## src/rtl/fsd_core.sv

```systemverilog
// fsd_core: multi-channel frequency/period measurement front end.
//   - Per channel a programmable local oscillator (lo_out, period = cycle clocks)
//     and a mixer output mix_out = mix_in ^ lo_out.
//   - Per channel two period meters (mixer input and signal input) that average
//     2^AVG_LOG2 consecutive periods and flag counter saturation.
//   - Level/ack read port returning one latched result at a time.
// Ports:
//   clk24M, rst                  clock, asynchronous active-high reset
//   mix_in, sig_in   [NCH]       asynchronous measurement inputs
//   lo_out, mix_out  [NCH]       oscillator and mixer outputs
//   cfg_we/cfg_ch/cfg_cycle      LO cycle write (restarts the channel phase)
//   rd_req/rd_ch/rd_sel          read request, channel, 0 = raw / 1 = signal
//   rd_ack/rd_data/rd_valid/rd_ovf  read response

// Period meter for one asynchronous input.
// Ports: clk_i, rst_i, din_i (async input), res_o / valid_o / ovf_o (averaged result).
module fsd_meas #(
    parameter int W        = 16,
    parameter int AVG_LOG2 = 2
) (
    input  logic         clk_i,
    input  logic         rst_i,
    input  logic         din_i,
    output logic [W-1:0] res_o,
    output logic         valid_o,
    output logic         ovf_o
);
    localparam int SW = W + AVG_LOG2;
    localparam int NW = AVG_LOG2 + 1;
    localparam logic [NW-1:0] LAST = NW'((1 << AVG_LOG2) - 1);

    // sync_q[1:0] is the synchroniser, sync_q[2] the history bit for edge detect
    logic [2:0]    sync_q;
    logic          edge_q;
    logic          armed_q;
    logic [W-1:0]  cnt_q;
    logic [SW-1:0] sum_q;
    logic [NW-1:0] n_q;
    logic          sat_q;
    logic [W-1:0]  res_q;
    logic          valid_q;
    logic          ovf_q;

    logic [SW-1:0] sum_d;
    logic          sat_d;

    // The period just ended is the counter value seen alongside the edge pulse.
    assign sum_d = sum_q + SW'(cnt_q);
    assign sat_d = sat_q | (cnt_q == '1);

    always_ff @(posedge clk_i or posedge rst_i) begin
        if (rst_i) begin
            sync_q  <= '0;
            edge_q  <= 1'b0;
            armed_q <= 1'b0;
            cnt_q   <= '0;
            sum_q   <= '0;
            n_q     <= '0;
            sat_q   <= 1'b0;
            res_q   <= '0;
            valid_q <= 1'b0;
            ovf_q   <= 1'b0;
        end else begin
            sync_q <= {sync_q[1:0], din_i};
            edge_q <= sync_q[1] & ~sync_q[2];

            if (edge_q) begin
                cnt_q <= W'(1);
            end else if (cnt_q != '1) begin
                cnt_q <= cnt_q + W'(1);
            end

            if (edge_q) begin
                if (!armed_q) begin
                    armed_q <= 1'b1;
                end else if (n_q == LAST) begin
                    res_q   <= sat_d ? '1 : W'(sum_d >> AVG_LOG2);
                    ovf_q   <= sat_d;
                    valid_q <= 1'b1;
                    sum_q   <= '0;
                    n_q     <= '0;
                    sat_q   <= 1'b0;
                end else begin
                    sum_q <= sum_d;
                    n_q   <= n_q + NW'(1);
                    sat_q <= sat_d;
                end
            end
        end
    end

    assign res_o   = res_q;
    assign valid_o = valid_q;
    assign ovf_o   = ovf_q;
endmodule

module fsd_core #(
    parameter int NCH      = 3,
    parameter int LO_W     = 16,
    parameter int RAW_W    = 16,
    parameter int SIG_W    = 24,
    parameter int AVG_LOG2 = 2,
    parameter int LO_RST   = 100
) (
    input  logic             clk24M,
    input  logic             rst,
    input  logic [NCH-1:0]   mix_in,
    input  logic [NCH-1:0]   sig_in,
    output logic [NCH-1:0]   lo_out,
    output logic [NCH-1:0]   mix_out,
    input  logic             cfg_we,
    input  logic [2:0]       cfg_ch,
    input  logic [LO_W-1:0]  cfg_cycle,
    input  logic             rd_req,
    input  logic [2:0]       rd_ch,
    input  logic             rd_sel,
    output logic             rd_ack,
    output logic [SIG_W-1:0] rd_data,
    output logic             rd_valid,
    output logic             rd_ovf
);
    logic [LO_W-1:0]  cycle_q [NCH];
    logic [LO_W-1:0]  lo_cnt_q [NCH];
    logic [NCH-1:0]   lo_q;

    logic [RAW_W-1:0] raw_res [NCH];
    logic [NCH-1:0]   raw_valid;
    logic [NCH-1:0]   raw_ovf;
    logic [SIG_W-1:0] sig_res [NCH];
    logic [NCH-1:0]   sig_valid;
    logic [NCH-1:0]   sig_ovf;

    logic             rd_ack_q;
    logic [SIG_W-1:0] rd_data_q;
    logic             rd_valid_q;
    logic             rd_ovf_q;

    logic [SIG_W-1:0] sel_data_d;
    logic             sel_valid_d;
    logic             sel_ovf_d;

    // Local oscillators; cycles below 2 park the channel low.
    always_ff @(posedge clk24M or posedge rst) begin
        if (rst) begin
            for (int i = 0; i < NCH; i++) begin
                cycle_q[i]  <= LO_W'(LO_RST);
                lo_cnt_q[i] <= '0;
            end
            lo_q <= '0;
        end else begin
            for (int i = 0; i < NCH; i++) begin
                if (cfg_we && (cfg_ch == 3'(i))) begin
                    cycle_q[i]  <= cfg_cycle;
                    lo_cnt_q[i] <= '0;
                    lo_q[i]     <= 1'b0;
                end else if (cycle_q[i] < LO_W'(2)) begin
                    lo_cnt_q[i] <= '0;
                    lo_q[i]     <= 1'b0;
                end else begin
                    if (lo_cnt_q[i] == cycle_q[i] - LO_W'(1)) begin
                        lo_cnt_q[i] <= '0;
                        lo_q[i]     <= 1'b1;
                    end else begin
                        lo_cnt_q[i] <= lo_cnt_q[i] + LO_W'(1);
                        if (lo_cnt_q[i] == (cycle_q[i] >> 1) - LO_W'(1)) begin
                            lo_q[i] <= 1'b0;
                        end
                    end
                end
            end
        end
    end

    assign lo_out  = lo_q;
    assign mix_out = mix_in ^ lo_q;

    for (genvar g = 0; g < NCH; g++) begin : g_ch
        fsd_meas #(.W(RAW_W), .AVG_LOG2(AVG_LOG2)) u_mix (
            .clk_i   (clk24M),
            .rst_i   (rst),
            .din_i   (mix_in[g]),
            .res_o   (raw_res[g]),
            .valid_o (raw_valid[g]),
            .ovf_o   (raw_ovf[g])
        );
        fsd_meas #(.W(SIG_W), .AVG_LOG2(AVG_LOG2)) u_sig (
            .clk_i   (clk24M),
            .rst_i   (rst),
            .din_i   (sig_in[g]),
            .res_o   (sig_res[g]),
            .valid_o (sig_valid[g]),
            .ovf_o   (sig_ovf[g])
        );
    end

    // Unmatched channel numbers fall through to all-zero.
    always_comb begin
        sel_data_d  = '0;
        sel_valid_d = 1'b0;
        sel_ovf_d   = 1'b0;
        for (int i = 0; i < NCH; i++) begin
            if (rd_ch == 3'(i)) begin
                sel_data_d  = rd_sel ? sig_res[i] : SIG_W'(raw_res[i]);
                sel_valid_d = rd_sel ? sig_valid[i] : raw_valid[i];
                sel_ovf_d   = rd_sel ? sig_ovf[i] : raw_ovf[i];
            end
        end
    end

    always_ff @(posedge clk24M or posedge rst) begin
        if (rst) begin
            rd_ack_q   <= 1'b0;
            rd_data_q  <= '0;
            rd_valid_q <= 1'b0;
            rd_ovf_q   <= 1'b0;
        end else if (rd_ack_q) begin
            if (!rd_req) begin
                rd_ack_q <= 1'b0;
            end
        end else if (rd_req) begin
            rd_ack_q   <= 1'b1;
            rd_data_q  <= sel_data_d;
            rd_valid_q <= sel_valid_d;
            rd_ovf_q   <= sel_ovf_d;
        end
    end

    assign rd_ack   = rd_ack_q;
    assign rd_data  = rd_data_q;
    assign rd_valid = rd_valid_q;
    assign rd_ovf   = rd_ovf_q;
endmodule

```

## config.mk

```make
export PLATFORM = ihp-sg13g2
export DESIGN_NAME = fsd_core
export DESIGN_NICKNAME = d
export VERILOG_FILES = /design/src/rtl/fsd_core.sv
export SDC_FILE = /design/constraint.sdc
export NUM_CORES = 2
export LEC_CHECK = 0
export BUFFER_PORTS_ARGS = -buffer_cell sg13g2_buf_2
export CAP_MARGIN = 25
export CELL_PAD_IN_SITES_DETAIL_PLACEMENT = 1
export CELL_PAD_IN_SITES_GLOBAL_PLACEMENT = 2
export CORE_ASPECT_RATIO = 0.6
export CORE_MARGIN = 18
export CORE_UTILIZATION = 46
export DETAILED_ROUTE_END_ITERATION = 6
export PLACE_DENSITY_LB_ADDON = 0.1
export SLEW_MARGIN = 30
export SYNTH_ARGS = -nofsm -noshare
export SYNTH_HDL_FRONTEND = slang
export SYNTH_SLANG_ARGS = --single-unit
```

## constraint.sdc

```tcl
create_clock -name clk24M -period 28.2 [get_ports clk24M]
set_input_delay 8.46 -clock clk24M [delete_from_list [all_inputs] [get_ports clk24M]]
set_output_delay 8.46 -clock clk24M [all_outputs]
set_load 0.02 [all_outputs]
```

# After elaboration in Yosys (flattened, before gate mapping)
# Index checks and enable logic that the tools add are counted.
# word_totals
inputBits	33
elab_cells	254
register_bits	564
output_inout_bits	33
# op_classes
eq_ne	28
n_reduce_logical	27
order_cmp	3
n_addsub	27
n_mux	76
bitwise	20
# ops
operator	n
$mux 24	15
$mux 16	18
$add 16x1->16 const B	6
$eq 16x16->1	6
$add 26x24->26	3
$mux 26	3
$add 24x1->24 const B	3
$eq 24x24->1 const B	3
$ne 24x24->1 const B	3
$add 18x16->18	3
$mux 18	3
$eq 16x16->1 const B	3
$lt 16x2->1 const B	3
$ne 16x16->1 const B	3
$sub 15x1->16 const B	3
$sub 16x1->16 const B	3
$mux 1	31
$eq 3x2->1 const B	8
$add 3x1->3 const B	6
$mux 3	6
$reduce_and 3->1	6
$reduce_and 2->1	7
$reduce_bool 2->1	6
$reduce_bool 4->1	3
other kinds (7)	27

# Longest topological paths before layout
# logic_depth
depth_word	6
ltp_mapped	22
mapped_depth_nobuf	14

# Hierarchy
# From an unflattened synthesis, not the netlist that was laid out.
# hier_totals
cells_unflattened	4055
hier_area_um2	63531.2
# modules_own_cells
module	instances	area_each_um2	cells_each
fsd_meas (g_ch[0].u_sig ...)	2	9251.1	582
fsd_meas (g_ch[0].u_mix ...)	3	6143.0	383
fsd_core	1	17428.8	1146
fsd_meas (g_ch[2].u_sig)	1	9171.3	596

# Worst setup path after synthesis
# OpenSTA, ideal clock, no wires.
# synth_timing
kind	input to output
startpoint	input port mix_in[0]
endpoint	output port mix_out[0]
path_stages	1
required_ns	19.740
arrival_time_ns	8.637
path_buffers	0
path_slack_ns	11.103
path_cell_list	xor2_1
# synth_via
elab_chain_cells	1
# synth_lines
item	line_no	text
from (decl)	107	input logic [NCH-1:0] mix_in,
$xor 3x3->3	175	assign mix_out = mix_in ^ lo_q;
to (decl)	110	output logic [NCH-1:0] mix_out,
# Every way passes these cells.

# Final worst setup path
# layout_timing
startpoint	input port mix_in[1]
endpoint	output port mix_out[1]
# Same word-level chain as after synthesis.

==> metrics.csv <==
stage,metric,value,unit
finish,layout_commonest_cell,dfrbpq_1,
clock_network,numCtsBuffers,88,
logic_synthesis,ys_ff_latch,564,
logic_synthesis,synth_top_area_share,0.445,
setup_path,arrival,8.75,ns
timing,final-setup-viol-count,0,
route,first_pass_iters,4,
clock_network,cts-hold-fix-buffers,0,
min_path,min-delay-path-class,register to register,
finish,layout.cells.most_common_list,"dfrbpq_1 (564), nor2_1 (430), xnor2_1 (311)",
global_routing,gr-usage-metal3,0.190,
setup_path,cp-start-kind,input port,
finish,final_cell_count_no_fill,3950,
die,die_area,164000,µm²
die,coreArea,134000,µm²
route,via_per_inst,6.65,
die,ioPinCount,66,
run_status,failed_checks,fanout limit,
die,die_h,321,µm
timing,finClkSkew,0.0110,ns
die,start_util,0.462,
placed_design,gp_congestion,0.453,
clock_network,postCtsSetupRepairBufs,0,
clock_network,cts_root_buf,buf_16,
min_path,whs_path_depth,0,
setup_path,cp_max_fo,2,
setup_path,r2r_slack,24.91,ns
route,totalWireLength,130000,µm
logic_synthesis,ys_seq_area_frac,0.445,
clock_network,cts.path.max_buffers,3,
setup_path,required,19.74,ns
logic_synthesis,syn_avg_cell_area,15.3,µm²
timing,min_period_over_period,0.610,
die,taps,0,
clock_network,cts_tree,built,
die,rows,75,
power_and_ir_drop,leakagePower,4380,nW
finish,num-nets-final,3975,
timing,finalHoldViolCount,0,
finish,postLayoutCellArea,64400,µm²
global_routing,grt.busiest_layer,Metal2,
timing,hold-worst-slack,0.194,ns
logic_synthesis,ys_types,41,
global_routing,grt_pass1_vias,28400,
clock_network,clock_sinks,564,
finish,diodes,0,
logic_synthesis,yosysWarnings,1,
logic_synthesis,synth_ff_type,dfrbpq_1,
timing,fin_crit,17.21,ns
placed_design,hpwl,101000,µm
logic_synthesis,synth.largest_area_cell,dfrbpq_1,
timing,maxSlewHeadroom,0.699,
clock_network,cts.reportedPaths.clkPinSlew,0.02,ns
timing,fin_tns_setup,0,ns
placed_design,placed_cells,3852,
placed_design,place_area,60000,µm²
logic_synthesis,synth_area_leaders,"dfrbpq_1 (45%), xnor2_1 (7.3%), nor2_1 (5.0%)",
route,wl_metal3,66000,µm
clock_network,htreeDepth,4,
global_routing,antenna_found_initial,0,
timing,drv_fanout,1,
power_and_ir_drop,p_total,2.56,mW
route,ant_nets,0,
setup_path,worst-r2r-cell-count,15,
global_routing,grt_util_metal4,0,
global_routing,metal2_usage,0.218,
clock_network,clk_latency,0.34,ns
finish,syn2layout_area_growth,3.75,%
global_routing,grt_max_degree,17,
logic_synthesis,synthesis.area,62100,µm²
timing,fmax,58.1,MHz
route,wl_per_cell,32.8,µm
route,wl_metal2,62400,µm
setup_path,end_kind,primary output,
logic_synthesis,syn_nets,4083,
route,drt_iter0_markers,981,
run_status,status,"finished, violations left",
global_routing,overflow,0,
die,die_width,510,µm
power_and_ir_drop,peakVddDrop,0.00102,V
route,drcViolationCount,0,
finish,drive_above_1_share,0.0519,
global_routing,grtUsageTotal,0.102,
route,vias,26300,
route,dr_wl_metal4,1280,µm
timing,grt_setup_unrepaired,false,
global_routing,grt_pass1_wl,202000,µm
setup_path,crit_type,input port to primary output,
job,max_cap_violations,0,
logic_synthesis,syn_inst,4050,
placed_design,port_buffers,65,
timing,worst_pin_slew,0.755,ns
power_and_ir_drop,power.density,39.8,nW/µm²
clock_network,ctsResizeCount,0,
timing,final-max-slew-violation-count,0,
## cell usage after synthesis, types with 7 or more instances
cell type	count
nor3_2	7
a21o_1	103
xnor2_1	311
or2_1	62
inv_1	213
or3_1	26
nor3_1	119
buf_8	24
nor2_1	430
a21oi_1	246
and3_1	19
and2_1	67
a221oi_1	42
buf_2	68
nor4_1	36
buf_1	401
a21oi_2	10
dfrbpq_1	564
xor2_1	170
nand2b_1	44
nand2_1	254
nand3b_1	13
nor2b_1	70
mux2_1	86
nand3_1	87
a22oi_1	187
buf_4	34
o21ai_1	259
nand4_1	56
and4_1	13
## cell families (layout without fill, tap and decap cells)
kind of cell    count (synthesis)  count (layout)  synth area share
xor+xnor                      481             481             0.112
flops                         564             564             0.445
mux                            86              86            0.0251
simple gates                 1329            1329             0.185
buf+inv                       743             643            0.0930
compound gates                847             847             0.140
## path summary, 6_finish.rpt
kind / from / to
min reg2reg: g_ch[2].u_sig.sync_q[0]$_DFF_PP0_ / g_ch[2].u_sig.sync_q[1]$_DFF_PP0_
min: g_ch[2].u_sig.sync_q[0]$_DFF_PP0_ / g_ch[2].u_sig.sync_q[1]$_DFF_PP0_
max in group asynchronous: rst / lo_cnt_q[2]$_DFF_PP0_
max reg2reg: g_ch[0].u_sig.cnt_q[3]$_DFFE_PP0P_ / g_ch[0].u_sig.res_o[21]$_DFFE_PP0P_
max: mix_in[1] / mix_out[1]
min in group asynchronous: rst / g_ch[2].u_sig.sum_q[4]$_DFFE_PP0P_
## power by group
group          total, mW  switching, mW  internal, mW
Sequential          1.41          0.111          1.30
Clock              0.763          0.260         0.500
Combinational      0.392          0.228         0.163
Total               2.56          0.600          1.96
## critical path: stages
cell	delay, ns
buf_2	0.06
xor2_1	0.11
buf_2	0.12
## stage by stage
step / util / worst slack [ns]
floorplan: - / 10.07
global placement: 0.447 / 10.98
detailed placement: 0.447 / 10.98
CTS: 0.480 / 10.98
global route: 0.480 / 10.94
finish: 0.480 / 10.99
## area by class of cell
cell class / count / area [µm²]
clock buffer: 97 / 4400
multi-input combinational: 2743 / 28700
sequential: 564 / 27600
timing repair buffer: 329 / 2510
fill: 8880 / 69900
inverter: 216 / 1180
clock inverter: 1 / 10.9
## per-layer routing
layer / share of wire / vias up
Metal1: - / 13600
Metal2: 0.48 / 12500
Metal3: 0.51 / 236
Metal4: 0.0098 / 0
Metal5: 0 / -
## sequential cells by signal (all words and copies together), names as in the netlist, 24 cells and up
name              count
g_ch.u_sig.sum_q     78
g_ch.u_sig.cnt_q     72
g_ch.u_sig.res_o     72
g_ch.u_mix.sum_q     54
cycle_q              48
g_ch.u_mix.cnt_q     48
g_ch.u_mix.res_o     48
lo_cnt_q             48
rd_data              24
(Power assumes the default switching activity.)
